[src/rtl/universal_shift_register_if.sv]
// Handshake and data bus of the universal shift register.
// The master drives requests and operands; the slave (the shifter) returns
// the register contents, the serial output bit and the busy/done status.
interface universal_shift_register_if #(
    parameter int DATA_WIDTH = 8,
    parameter int AMT_WIDTH  = 4
);
    logic                  start;
    logic [2:0]            mode;
    logic [AMT_WIDTH-1:0]  amount;
    logic                  serialIn;
    logic [DATA_WIDTH-1:0] inputData;
    logic [DATA_WIDTH-1:0] outputData;
    logic                  serialOut;
    logic                  busy;
    logic                  done;

    modport master (
        output start, mode, amount, serialIn, inputData,
        input  outputData, serialOut, busy, done
    );

    modport slave (
        input  start, mode, amount, serialIn, inputData,
        output outputData, serialOut, busy, done
    );
endinterface

[src/rtl/universal_shift_register.sv]
// Multi-mode shift/rotate register that executes one bit position per clock.
// Single-cycle ops (HOLD, LOAD, CLEAR, zero-amount shifts) finish on the
// acceptance edge; N-step shifts run in SHIFT for N edges.
//
// state  | meaning
// -------+------------------------------------------------------------
// IDLE   | waiting for start; busy=0, done=0
// SHIFT  | stepping one position per edge, counter > 0; busy=1
// DONE   | one-cycle completion pulse; start here is accepted again
module universal_shift_register #(
    parameter int DATA_WIDTH = 8,
    parameter int AMT_WIDTH  = 4
) (
    input  logic                        clk,
    input  logic                        rst,
    universal_shift_register_if.slave   bus
);
    localparam int W = DATA_WIDTH;

    localparam logic [2:0] M_HOLD  = 3'd0;
    localparam logic [2:0] M_LOAD  = 3'd1;
    localparam logic [2:0] M_SHL   = 3'd2;
    localparam logic [2:0] M_SHR   = 3'd3;
    localparam logic [2:0] M_ROL   = 3'd4;
    localparam logic [2:0] M_ROR   = 3'd5;
    localparam logic [2:0] M_ASR   = 3'd6;
    localparam logic [2:0] M_CLEAR = 3'd7;

    typedef enum logic [1:0] {
        ST_IDLE  = 2'd0,
        ST_SHIFT = 2'd1,
        ST_DONE  = 2'd2
    } state_t;

    state_t               state_q, state_d;
    logic [W-1:0]         data_q, data_d;
    logic                 sout_q, sout_d;
    logic [AMT_WIDTH-1:0] cnt_q, cnt_d;
    logic [2:0]           mode_q, mode_d;
    logic                 busy_q, busy_d;
    logic                 done_q, done_d;

    // Next-state, datapath step and registered status outputs.
    always_comb begin
        state_d = state_q;
        data_d  = data_q;
        sout_d  = sout_q;
        cnt_d   = cnt_q;
        mode_d  = mode_q;

        case (state_q)
            ST_SHIFT: begin
                case (mode_q)
                    M_SHL: begin
                        data_d = {data_q[W-2:0], bus.serialIn};
                        sout_d = data_q[W-1];
                    end
                    M_SHR: begin
                        data_d = {bus.serialIn, data_q[W-1:1]};
                        sout_d = data_q[0];
                    end
                    M_ROL: begin
                        data_d = {data_q[W-2:0], data_q[W-1]};
                        sout_d = data_q[W-1];
                    end
                    M_ROR: begin
                        data_d = {data_q[0], data_q[W-1:1]};
                        sout_d = data_q[0];
                    end
                    M_ASR: begin
                        data_d = {data_q[W-1], data_q[W-1:1]};
                        sout_d = data_q[0];
                    end
                    default: begin
                        // Only shift modes ever reach SHIFT.
                        data_d = data_q;
                    end
                endcase
                cnt_d = cnt_q - AMT_WIDTH'(1);
                if (cnt_q == AMT_WIDTH'(1)) begin
                    state_d = ST_DONE;
                end
            end
            default: begin
                // IDLE and DONE both accept a new request; DONE drops to IDLE otherwise.
                state_d = ST_IDLE;
                if (bus.start) begin
                    mode_d  = bus.mode;
                    state_d = ST_DONE;
                    case (bus.mode)
                        M_HOLD:  data_d = data_q;
                        M_LOAD:  data_d = bus.inputData;
                        M_CLEAR: data_d = '0;
                        default: begin
                            if (bus.amount != '0) begin
                                cnt_d   = bus.amount;
                                state_d = ST_SHIFT;
                            end
                        end
                    endcase
                end
            end
        endcase

        busy_d = (state_d == ST_SHIFT);
        done_d = (state_d == ST_DONE);
    end

    // State and datapath registers with asynchronous active-low reset.
    always_ff @(posedge clk or negedge rst) begin
        if (!rst) begin
            state_q <= ST_IDLE;
            data_q  <= '0;
            sout_q  <= 1'b0;
            cnt_q   <= '0;
            mode_q  <= M_HOLD;
            busy_q  <= 1'b0;
            done_q  <= 1'b0;
        end else begin
            state_q <= state_d;
            data_q  <= data_d;
            sout_q  <= sout_d;
            cnt_q   <= cnt_d;
            mode_q  <= mode_d;
            busy_q  <= busy_d;
            done_q  <= done_d;
        end
    end

    assign bus.outputData = data_q;
    assign bus.serialOut  = sout_q;
    assign bus.busy       = busy_q;
    assign bus.done       = done_q;
endmodule

[src/flat_wrapper.sv]
// flat-port wrapper written by rule: the top's interface ports become plain ports
module universal_shift_register_flat 
#(
    parameter int DATA_WIDTH = 8,
    parameter int AMT_WIDTH  = 4
)
  (clk, rst, bus_start, bus_mode, bus_amount, bus_serialIn, bus_inputData, bus_outputData, bus_serialOut, bus_busy, bus_done);
  universal_shift_register_if #(.DATA_WIDTH(DATA_WIDTH), .AMT_WIDTH(AMT_WIDTH)) bus_i ();
  input  logic clk;
  input  logic rst;
  input wire logic [$bits(bus_i.start)-1:0] bus_start;
  input wire logic [$bits(bus_i.mode)-1:0] bus_mode;
  input wire logic [$bits(bus_i.amount)-1:0] bus_amount;
  input wire logic [$bits(bus_i.serialIn)-1:0] bus_serialIn;
  input wire logic [$bits(bus_i.inputData)-1:0] bus_inputData;
  output wire logic [$bits(bus_i.outputData)-1:0] bus_outputData;
  output wire logic [$bits(bus_i.serialOut)-1:0] bus_serialOut;
  output wire logic [$bits(bus_i.busy)-1:0] bus_busy;
  output wire logic [$bits(bus_i.done)-1:0] bus_done;
  assign bus_i.start = bus_start;
  assign bus_i.mode = bus_mode;
  assign bus_i.amount = bus_amount;
  assign bus_i.serialIn = bus_serialIn;
  assign bus_i.inputData = bus_inputData;
  assign bus_outputData = bus_i.outputData;
  assign bus_serialOut = bus_i.serialOut;
  assign bus_busy = bus_i.busy;
  assign bus_done = bus_i.done;
  universal_shift_register #(.DATA_WIDTH(DATA_WIDTH), .AMT_WIDTH(AMT_WIDTH)) u_core (.clk(clk), .rst(rst), .bus(bus_i));
endmodule
[config.mk]
export PLATFORM = ihp-sg13g2
export DESIGN_NAME = universal_shift_register_flat
export DESIGN_NICKNAME = d
export VERILOG_FILES = /design/src/rtl/universal_shift_register_if.sv /design/src/rtl/universal_shift_register.sv /design/src/flat_wrapper.sv
export SDC_FILE = /design/constraint.sdc
export NUM_CORES = 1
export LEC_CHECK = 0
export BUFFER_PORTS_ARGS = -buffer_cell sg13g2_buf_4
export CAP_MARGIN = 20
export CORE_UTILIZATION = 45
export DETAILED_ROUTE_END_ITERATION = 6
export PLACE_DENSITY = 0.74
export REMOVE_ABC_BUFFERS = 1
export SYNTH_ARGS = -nofsm -noshare
export SYNTH_HDL_FRONTEND = slang
export SYNTH_SLANG_ARGS = --single-unit
[constraint.sdc]
create_clock -name clk -period 1.25 [get_ports clk]
set_clock_uncertainty 0.15 [all_clocks]
set_input_delay 0.1875 -clock clk [delete_from_list [all_inputs] [get_ports clk]]
set_output_delay 0.1875 -clock clk [all_outputs]
set_load 0.05 [all_outputs]
=== After elaboration in Yosys (flattened, before gate mapping) ===
Cells that the tools add are included.

* Add/subtract/negate cells: 1
* Multiply operators: 0
* Divide/modulo/power cells: 0
* Order comparisons: 0
* Equal/unequal tests: 15
* Shift-type cells: 0
* Muxes and demuxes: 14
* Bitwise logic cells: 1
* Reduce and logical (&&, ||, !) cells: 14

{| class="wikitable"
|+ Operator list
! operator !! count
|-
| one-hot mux 8 bit (5 select lines) || 1
|-
| 2-to-1 mux 4 bit || 4
|-
| 2-to-1 mux 8 bit || 2
|-
| one-hot mux 8 bit (2 select lines) || 1
|-
| == test 3 bit, second input constant || 4
|-
| 2-to-1 mux 2 bit || 5
|-
| == test 3 x 2 -> 1 bit, second input constant || 2
|-
| != test 6 bit, second input constant || 1
|-
| AND reduction 3 bit || 2
|-
| nonzero test 2 bit || 3
|-
| OR reduction 3 bit || 2
|-
| != test 5 bit, second input constant || 1
|-
| == test 2 x 1 -> 1 bit, second input constant || 2
|-
| == test 4 x 1 -> 1 bit, second input constant || 1
|-
| AND reduction 2 bit || 2
|-
| AND reduction 4 bit || 1
|-
| nonzero test 4 bit || 1
|-
| subtractor 4 x 1 -> 4 bit, second input constant || 1
|-
| == test 3 x 1 -> 1 bit, second input constant || 1
|-
| zero test 3 bit || 1
|-
| nonzero test 3 bit || 1
|-
| == test 2 bit, second input constant || 1
|-
| != test 2 x 1 -> 1 bit, second input constant || 1
|-
| != test 2 bit, second input constant || 1
|-
| 3 further kinds || 3
|}

* Register bits after elaboration: 20
* Bits in latches: 0
* Bits in writable memories: 0
* Bits in read-only memories: 0
* Input bits: 19
* Output and inout port bits: 11
* Logic and storage cells: 53
* Memories kept: 0

=== Logic depth before layout (Yosys ltp) ===
Gate-level depths: netlist of the first run.

* Depth in word-level cells: 6
* Depth in mapped cells: 7
* Depth with buffers taken out: 5

=== Least setup slack after synthesis of the first run ===
OpenSTA, ideal clock, no wires.

* Kind: reg2reg
* Start: register u_core.bus.done (netlist name)
* End: register u_core.data_q[2], in the netlist u_core.bus.outputData[2]
* Arrival: 0.915 ns
* Data required time: 0.974 ns
* Setup slack: 0.059 ns
* Cell stages (with the launch flop): 7
* Clock period less this slack: 1.191 ns
* Path through: dfrbpq_1 nand2b_2 and4_1 a21oi_2 buf_8 a21oi_2 a22oi_1

{| class="wikitable"
|+ RTL lines
! item !! RTL line !! source
|-
| to (signal assigned) || universal_shift_register.sv:121 || <nowiki>data_q <= data_d;</nowiki>
|-
| to (decl) || universal_shift_register.sv:36 || <nowiki>logic [W-1:0] data_q, data_d;</nowiki>
|}

=== Worst setup path after layout of the first run ===
* Start: register u_core.mode_q[2]
* End: register u_core.data_q[4], in the netlist u_core.bus.outputData[4]

* Longest elaborated chain between the ends: 3
* Elaborated cells between the ends (all ways): 9
* Classes of those cells: eq/ne (6); mux (2); reduce/logical (1)

{| class="wikitable"
|+ RTL lines
! item !! RTL line !! source
|-
| from (decl) || universal_shift_register.sv:39 || <nowiki>logic [2:0] mode_q, mode_d;</nowiki>
|-
| from (signal assigned) || universal_shift_register.sv:124 || <nowiki>mode_q <= mode_d;</nowiki>
|-
| == test 3 x 2 -> 1 bit or == test 3 bit (tied branches) || universal_shift_register.sv:53 || <nowiki>case (mode_q)</nowiki>
|-
| != test 6 bit (no source line) or one-hot mux 8 bit (5 select lines) (tied branches) || n/a ||
|-
| AND reduction 3 bit (no source line) or 2-to-1 mux 8 bit (tied branches) || n/a ||
|}

Several ways; a longest one is shown, not always the timed one.
A chain may end at the register's enable or synchronous reset.

==> results.json, run 1 <==
{
  "die_h_um": 110,
  "drt_drc_violations_left": 0,
  "synthTopCellsByArea": "dfrbpq_1 35%, o21ai_1 10%, a21oi_1 7.6%",
  "max-cap-violations": 0,
  "yosys.cell_types.count": 34,
  "cell_family_contributing_the_most_delay_on_the_critical_path": "simple AND/OR/NAND/NOR gates",
  "taps_inserted": 0,
  "finalHoldViolCount": 0,
  "clock_path_buffers": 2,
  "post-synth-top-area-cell": "dfrbpq_1",
  "postCtsHoldBufs": 0,
  "drt_pre_antenna_iters": 4,
  "via_per_inst": 6.30,
  "hp-class": "in -> reg",
  "floorplan.initialDensity_pct": 47.2,
  "required_ns": 1.17,
  "postSynthRegisterBits": 18,
  "period_share_pct": 92.6,
  "dp_hpwl_mm": 4.03,
  "post_route_cells_drive_above_1_share_pct": 26.4,
  "total_power_mw": 3.81,
  "wl_per_cell_um": 24.1,
  "critPathBufInv": 1,
  "drt_wl_total_mm": 5.20,
  "power_density_nw_per_um2": 1280,
  "start_kind": "flop",
  "grt_setup_unrepaired": "no",
  "cpMaxStageDelayCell": "dfrbpq_2",
  "net_count_final": 235,
  "final-setup-viol-count": 0,
  "cts-htree-levels": 2,
  "syn-instance-count": 171,
  "ys.warnings.count": 1,
  "proportion_of_synthesized_chip_area_in_sequential_cells_pct": 35.0,
  "top_level_ports": 30,
  "cts_made_buffers": 5,
  "area_growth_pct": 18.5,
  "synth_ff_type": "dfrbpq_1",
  "hold-worst-slack_ns": 0.0309,
  "tns_ns": 0,
  "drt_iter0_drc": 229,
  "critPathMaxFanout": 8,
  "clk_latency_ns": 0.19,
  "r2r_setup_slack_ns": 0.09,
  "syn-cell-area_sq_um": 2520,
  "timing.critical_path.to_type": "flop",
  "design.die.area_sq_um": 12100,
  "worst_hold_path.num_cells": 3,
  "worst_ep_arrival_time_ns": 1.08,
  "post_synth_most_frequent_cells": "28 x o21ai_1, 21 x a21oi_1, 18 x dfrbpq_1, 10 x nand2_1, 10 x nor2_1",
  "timing.critical_path.mode_cell": "nor3_1",
  "route.antenna.remaining_nets": 0,
  "chipWidth_um": 110,
  "cts_num_sinks": 18,
  "cp_slowest_stage_delay_ns": 0.22,
  "diodes": 0,
  "postLayoutSetupSlackWorst_ns": 0.0923,
  "drv_slew": 0,
  "static-leakage-power_nw": 165,
  "core_area_sq_um": 5340,
  "grt_first_pass_wirelength_mm": 8.55,
  "cts_tree": "done",
  "tightest_slew_ns": 0.215,
  "port_buffers": 29,
  "grt_pass1_vias": 1374,
  "grt_antenna_before_repair": 0,
  "gpl.final_weighted_congestion": 0.507,
  "peakVddDrop_mv": 14.6,
  "yosysMostFrequentCell": "o21ai_1",
  "synthDominantCellAreaShare_pct": 35.0,
  "drv_fanout": 0,
  "worst_r2r_endpoint": "u_core.bus.outputData[4]",
  "gr-total-overflow": 0,
  "dp_worst_setup_slack_ns": 0.0757,
  "logic_depth_of_the_worst_register_to_register_path": 6,
  "outcome": "finished clean",
  "timing.fmax_mhz": 864,
  "timing.critical_path.cells": "buf_1 -> nor2b_1 -> nor3_1 -> nor3_1 -> or2_1 -> a22oi_1",
  "clk_root_buffer_cell": "buf_4",
  "worst_slew_margin_rel_pct": 91.4,
  "vias": 1361,
  "worstReg2RegStart": "u_core.mode_q[2]",
  "grt_start_max_net_pins": 9,
  "hold_path_startpoint": "bus_start",
  "grtUsageTotal_pct": 6.39,
  "hold_path_end": "u_core.bus.done",
  "site_rows": 19,
  "period_needed_ns": 1.16,
  "path_class": "reg -> reg",
  "synth_area_per_inst_sq_um": 14.7,
  "clkTransAtPathRegs_ns": 0.04
}
==> through the flow <==
stage	util [%]	cell area [sq um]	cells
global placement	53.9	2880	207
floorplan	-	2300	161
CTS	55.5	2960	214
finish	55.9	2990	216
detailed placement	53.9	2880	207
global route	55.9	2990	216
==> worst max-delay path by stage <==
stage,from,slack [ns],end,cells past startpoint
6_report,u_core.mode_q[2],0.09,u_core.bus.outputData[4],6
5_1_grt,u_core.mode_q[2],0.009,u_core.bus.outputData[2],6
4_1_cts,u_core.mode_q[2],0.05,u_core.bus.outputData[2],7
3_5_place_dp,u_core.mode_q[2],0.08,u_core.bus.outputData[4],6
3_3_place_gp,u_core.mode_q[2],0.08,u_core.bus.outputData[3],6
2_1_floorplan,u_core.bus.busy,-0.06,u_core.bus.outputData[6],5
==> final cells by class <==
cell class | instances | area, sq um
clock buffer | 5 | 72.6
sequential | 18 | 884
multi-input combinational | 133 | 1370
timing repair buffer | 48 | 599
inverter | 10 | 56.2
clock inverter | 2 | 10.9
fill | 307 | 2360
==> power by group <==
group,switching [mW],internal [mW]
Sequential,0.243,1.19
Clock,0.143,0.152
Combinational,1.18,0.904
Total,1.57,2.24
==> per-layer routing <==
metal,global-route usage (%),wire [um],vias up,share of wire [%]
Metal4,0.560,266,0,5.1
Metal3,9.02,2280,45,44
Metal2,17.1,2660,609,51
Metal5,0,0,-,0
Metal1,-,-,707,-
==> logic make-up after synthesis <==
| group | Yosys count | synth area share [%] |
|---|---|---|
| AO/OA/AOI/OAI | 68 | 27.1 |
| AND/OR/NAND/NOR | 56 | 20.9 |
| buffers and inverters | 20 | 11.1 |
| flip-flops | 18 | 35.0 |
| multiplexers | 5 | 3.60 |
| XOR/XNOR | 4 | 2.30 |
==> registers in the layout, summed over array words and instances, names as in the netlist <==
register               count
u_core.bus.done            1
u_core.mode_q              3
u_core.bus.busy            1
u_core.bus.outputData      8
u_core.cnt_q               4
u_core.bus.serialOut       1
==> repair_timing <==
item	CTS	global route
setup buffers	0	2
endpoints found under the setup margin	0	7
gates resized for setup	0	3
==> tightest hold or removal path: stages <==
cell and delay (ns):
buf_4 0.06, o21ai_1 0.04, o21ai_1 0.05
==> layout by cell type (no fill, tap or decap), types with 5 or more instances in the layout <==
cell type   n
buf_4      34
o21ai_1    28
a21oi_1    21
dfrbpq_1   17
buf_1      13
inv_1      11
nand2_1    10
nor2_1     10
a22oi_1     8
nor2b_1     7
mux2_1      5
Note: power is estimated with default switching activity, not from simulation.
==> run 2, diff against run 1 <==
- PLACE_DENSITY: 0.74 -> 0.77
- RECOVER_POWER: unset -> 25
- clock period: 1.25 -> 1 ns (I/O delays scaled with it)
==> results.json, run 2 (synthesis gave the netlist of run 1 again) <==
{
  "cp-startpoint": "u_core.mode_q[2]",
  "grtUsageTotal_pct": 7.10,
  "placedCellCount": 242,
  "chipWidth_um": 110,
  "worstReg2RegStart": "u_core.mode_q[2]",
  "drt_drc_violations_left": 0,
  "seq_power_share_pct": 31.3,
  "switching_share_of_power_pct": 39.6,
  "design.die.area_sq_um": 12100,
  "vias": 1553,
  "final-setup-viol-count": 10,
  "worst_r2r_endpoint": "u_core.bus.outputData[5]",
  "via_per_inst": 6.02,
  "cts_made_buffers": 5,
  "worst_hold_path.num_cells": 3,
  "clkTransAtPathRegs_ns": 0.04,
  "gpl.final_weighted_congestion": 0.504,
  "wl_per_cell_um": 23.7,
  "top_level_ports": 30,
  "clock_power_share_pct": 6.6,
  "violations": "negative setup slack",
  "grt_first_pass_wirelength_mm": 9.73,
  "outcome": "finished, violations left",
  "drt_iter0_drc": 115,
  "cts_tree": "done",
  "r2r_setup_slack_ns": -0.12,
  "peakVddDrop_mv": 13.6,
  "clock_path_buffers": 2,
  "taps_inserted": 0,
  "max-cap-violations": 0,
  "floorplan.initialDensity_pct": 47.2,
  "logic_depth_of_the_worst_register_to_register_path": 7,
  "period_share_pct": 112,
  "fillCellCount": 275,
  "path_class": "reg -> reg",
  "static-leakage-power_nw": 142,
  "critPathMaxFanout": 7,
  "cts_num_sinks": 18,
  "start_kind": "flop",
  "number_of_flip_flops_in_the_largest_register": 8,
  "drt_pre_antenna_iters": 4,
  "grt_pass1_vias": 1501,
  "dp_hpwl_mm": 4.68,
  "hp-class": "in -> reg",
  "crit_path_end": "u_core.bus.outputData[5]",
  "drv_slew": 0,
  "finalHoldViolCount": 0,
  "drv_fanout": 0,
  "diodes": 0,
  "timing.fmax_mhz": 890,
  "net_count_final": 277,
  "port_buffers": 29,
  "cts-htree-levels": 2,
  "power_density_nw_per_um2": 1590,
  "combPwrFrac_pct": 62.1,
  "tightest_slew_ns": 0.221,
  "worst_ep_arrival_time_ns": 1.04,
  "tns_ns": -0.971,
  "worst_slew_margin_rel_pct": 91.2,
  "p_sw_mw": 2.21,
  "area_growth_pct": 38.8,
  "period_needed_ns": 1.12,
  "gr-total-overflow": 0,
  "route.antenna.remaining_nets": 0,
  "grt_start_max_net_pins": 9,
  "layout_commonest_cell": "buf_1",
  "post_route_cells_drive_above_1_share_pct": 32.6,
  "grt_antenna_before_repair": 0,
  "die_h_um": 110,
  "final_cells": 258,
  "timing.critical_path.to_type": "flop",
  "drt_wl_total_mm": 6.11,
  "core_area_sq_um": 5340,
  "power_report.internal_total_mw": 3.37,
  "final_core_utilization_pct": 65.5,
  "postLayoutSetupSlackWorst_ns": -0.124,
  "clk_latency_ns": 0.19,
  "grt_setup_unrepaired": "yes",
  "final_cell_mix": "38 x buf_1, 35 x buf_4, 28 x o21ai_1, 18 x a21oi_1, 14 x dfrbpq_1",
  "required_ns": 0.92,
  "clk_root_buffer_cell": "buf_4",
  "site_rows": 19
}
[run 2: cell types whose count changed in the layout (fill, tap and decap cells not counted), moves of 2 or more]
| cell | delta |
|---|---|
| a21oi_2 | +3 |
| buf_2 | +7 |
| dfrbpq_2 | +3 |
| nand2_2 | +2 |
| a21oi_1 | -3 |
| buf_1 | +25 |
| nand2_1 | -2 |
| buf_8 | +8 |
| dfrbpq_1 | -3 |
[run 2: cell type report]
class | instances | area (sq um) | share of cell area (%)
clock inverters | 2 | 10.9 | 0.311
repair buffers | 90 | 1060 | 30.4
multi-input cells | 133 | 1410 | 40.2
inverters | 10 | 59.9 | 1.71
flip-flops and latches | 18 | 889 | 25.4
clock buffers | 5 | 72.6 | 2.07
[run 2: power by group through the flow]
| stage | clock network [mW] | registers [mW] | logic, mW |
|---|---|---|---|
| final | 0.367 | 1.75 | 3.47 |
| after global routing | 0.407 | 1.79 | 3.77 |
| after CTS | 0.374 | 1.73 | 3.26 |
| after detailed placement | 0 | 1.73 | 3.06 |
| after global placement | 0 | 1.72 | 2.96 |
| after floorplan | 0 | 2.12 | 1.32 |
[run 2: routing by layer]
layer / vias to the layer above / wire, um / global-route usage, % / share of wire, %
Metal1: 790 / - / - / -
Metal2: 688 / 3360 / 20.9 / 55
Metal3: 73 / 2310 / 9.11 / 38
Metal4: 2 / 432 / 0 / 7.1
Metal5: - / 10 / 0 / 0.16
[run 2: per-stage QoR]
step / setup WS, ns / hold WS, ns / instance area [sq um] / total power [mW]
final: -0.124 / 0.00942 / 3500 / 5.58
after global routing: -0.207 / 0.00747 / 3500 / 5.97
after CTS: -0.108 / 0.00478 / 3420 / 5.37
after detailed placement: -0.139 / 0.138 / 3220 / 4.79
after floorplan: -0.308 / 0.0970 / 2300 / 3.44
after global placement: -0.109 / 0.139 / 3220 / 4.68
[run 2: what timing repair did]
item / 4_1_cts / 5_1_grt
pin swaps: 7 / 12
hold buffers: 1 / 0
resized for setup: 8 / 20
setup endpoints to repair: 13 / 18
setup buffers: 7 / 3
hold endpoints to repair: 3 / 0
[run 2: how the worst min path moves through the flow]
stage	from	to	slack, ns
6_report	bus_inputData[1]	u_core.bus.outputData[1]	0.009
5_1_grt	bus_inputData[1]	u_core.bus.outputData[1]	0.007
4_1_cts	bus_inputData[0]	u_core.bus.outputData[0]	0.005
3_5_place_dp	u_core.bus.serialOut	u_core.bus.serialOut	0.14
3_3_place_gp	u_core.bus.serialOut	u_core.bus.serialOut	0.14
2_1_floorplan	rst	u_core.bus.busy	0.1
[run 2: worst max-delay path: stages, from the launching register on]
cell and delay [ns]:
dfrbpq_2 0.21, buf_8 0.09, a21oi_1 0.08, nor2_2 0.11, buf_2 0.12, o21ai_1 0.07
a21o_1 0.12, a22oi_1 0.07
==> run 3, diff against run 2 <==
- CORE_ASPECT_RATIO: unset -> 0.7
- SLEW_MARGIN: unset -> 20
==> results.json, run 3 (synthesis gave the netlist of run 1 again) <==
{
  "outcome": "finished, violations left",
  "violations": "negative setup slack",
  "drt_drc_violations_left": 0,
  "area_growth_pct": 39.3,
  "final-setup-viol-count": 11,
  "wl_per_cell_um": 22.4,
  "period_share_pct": 114,
  "grt_start_max_net_pins": 9,
  "clkTransAtPathRegs_ns": 0.05,
  "power_density_nw_per_um2": 1590,
  "final_cells": 260,
  "period_needed_ns": 1.14,
  "drt_wl_total_mm": 5.83,
  "clk_latency_ns": 0.18,
  "final_cell_mix": "43 x buf_1, 36 x buf_4, 28 x o21ai_1, 14 x a21oi_1, 14 x dfrbpq_1",
  "timing.critical_path.to_type": "flop",
  "dp_hpwl_mm": 4.27,
  "grt_first_pass_wirelength_mm": 8.94,
  "gr-total-overflow": 0,
  "worst_slew_margin_rel_pct": 92.1,
  "critPathMaxFanout": 7,
  "diodes": 0,
  "timing.fmax_mhz": 876,
  "critPathBufInv": 2,
  "layout_commonest_cell": "buf_1",
  "drv_slew": 0,
  "required_ns": 0.91,
  "chipWidth_um": 124,
  "grt_pass1_vias": 1471,
  "net_count_final": 279,
  "cts_tree": "done",
  "path_class": "reg -> reg",
  "timing.critical_path.cells": "buf_8 -> a21oi_2 -> nor2_2 -> buf_1 -> o21ai_1 -> or2_1 -> a22oi_1",
  "route.antenna.remaining_nets": 0,
  "cell_family_contributing_the_most_delay_on_the_critical_path": "simple AND/OR/NAND/NOR gates",
  "floorplan.initialDensity_pct": 47.0,
  "gpl.final_weighted_congestion": 0.454,
  "grt_setup_unrepaired": "yes",
  "cts-htree-levels": 2,
  "hp-class": "in -> reg",
  "cts_made_buffers": 5,
  "taps_inserted": 0,
  "peakVddDrop_mv": 12.7,
  "worst_ep_arrival_time_ns": 1.05,
  "cp_slowest_stage_delay_ns": 0.22,
  "cpMaxStageDelayCell": "dfrbpq_2",
  "grt_antenna_before_repair": 0,
  "drt_pre_antenna_iters": 4,
  "design.die.area_sq_um": 12200,
  "placedCellCount": 240,
  "tightest_slew_ns": 0.199,
  "via_per_inst": 5.78,
  "start_kind": "flop",
  "top_level_ports": 30,
  "postLayoutSetupSlackWorst_ns": -0.141,
  "finalHoldViolCount": 0,
  "clk_root_buffer_cell": "buf_4",
  "max-cap-violations": 0,
  "grtUsageTotal_pct": 6.32,
  "drv_fanout": 0,
  "fillCellCount": 280,
  "die_h_um": 97.6,
  "post_route_cells_drive_above_1_share_pct": 31.9,
  "cts_num_sinks": 18,
  "static-leakage-power_nw": 145,
  "site_rows": 16,
  "vias": 1503,
  "number_of_flip_flops_in_the_largest_register": 8,
  "port_buffers": 29,
  "dp_worst_setup_slack_ns": -0.101,
  "clock_path_buffers": 2,
  "drt_iter0_drc": 69,
  "core_area_sq_um": 5370
}
run 3: layout make-up:
class | instances | area, sq um | area share (%)
inverters | 10 | 56.2 | 1.60
clock inverters | 2 | 10.9 | 0.310
flip-flops and latches | 18 | 889 | 25.3
multi-input cells | 133 | 1420 | 40.4
repair buffers | 92 | 1060 | 30.3
clock buffers | 5 | 72.6 | 2.07
run 3: what timing repair did:
action                                  CTS  global route
hold buffers                              0             1
endpoints found under the setup margin   10            16
endpoints found under the hold margin     0             1
setup buffers                             3            11
gates resized for setup                   5            20
pin swaps                                13            11
run 3: worst register-to-register path, stage delays in order (launching register included):
cell and delay (ns):
dfrbpq_2 0.22, buf_8 0.09, a21oi_2 0.05, nor2_2 0.15, buf_1 0.12, o21ai_1 0.06
or2_1 0.11, a22oi_1 0.06
run 3: final timing paths:
path                                      start                        to  slack [ns]  cells past startpoint
max                            u_core.mode_q[2]  u_core.bus.outputData[4]       -0.14                      7
min reg2reg                u_core.bus.serialOut      u_core.bus.serialOut        0.20                      2
min                            bus_inputData[0]  u_core.bus.outputData[0]       0.001                      3
min in group asynchronous                   rst           u_core.bus.done        0.10                      1
max reg2reg                    u_core.mode_q[2]  u_core.bus.outputData[4]       -0.14                      7
max in group asynchronous                   rst           u_core.cnt_q[0]        0.33                      2
run 3: layer usage:
metal,part of all wire [%],routed length (um),track usage (%)
Metal4,3.2,188,0
Metal2,53,3090,15.9
Metal3,44,2550,10.2
Metal5,0.034,2,0
run 3: through the flow:
step / utilization (%) / setup TNS (ns) / hold slack, ns / instance area, sq um / power (mW)
2_1_floorplan: - / -3.49 / 0.0970 / 2300 / 3.44
3_3_place_gp: 59.3 / -0.696 / 0.165 / 3180 / 4.65
3_5_place_dp: 59.3 / -0.971 / 0.160 / 3180 / 4.71
4_1_cts: 61.7 / -0.621 / 0.00217 / 3310 / 5.17
5_1_grt: 65.4 / -1.67 / 0.00332 / 3510 / 5.96
6_report: 65.4 / -1.03 / 0.00150 / 3510 / 5.60
run 3: report_power, final:
part / internal [mW] / switching [mW]
Combinational: 1.68 / 1.80
Sequential: 1.49 / 0.253
Clock: 0.190 / 0.182
Total: 3.36 / 2.24
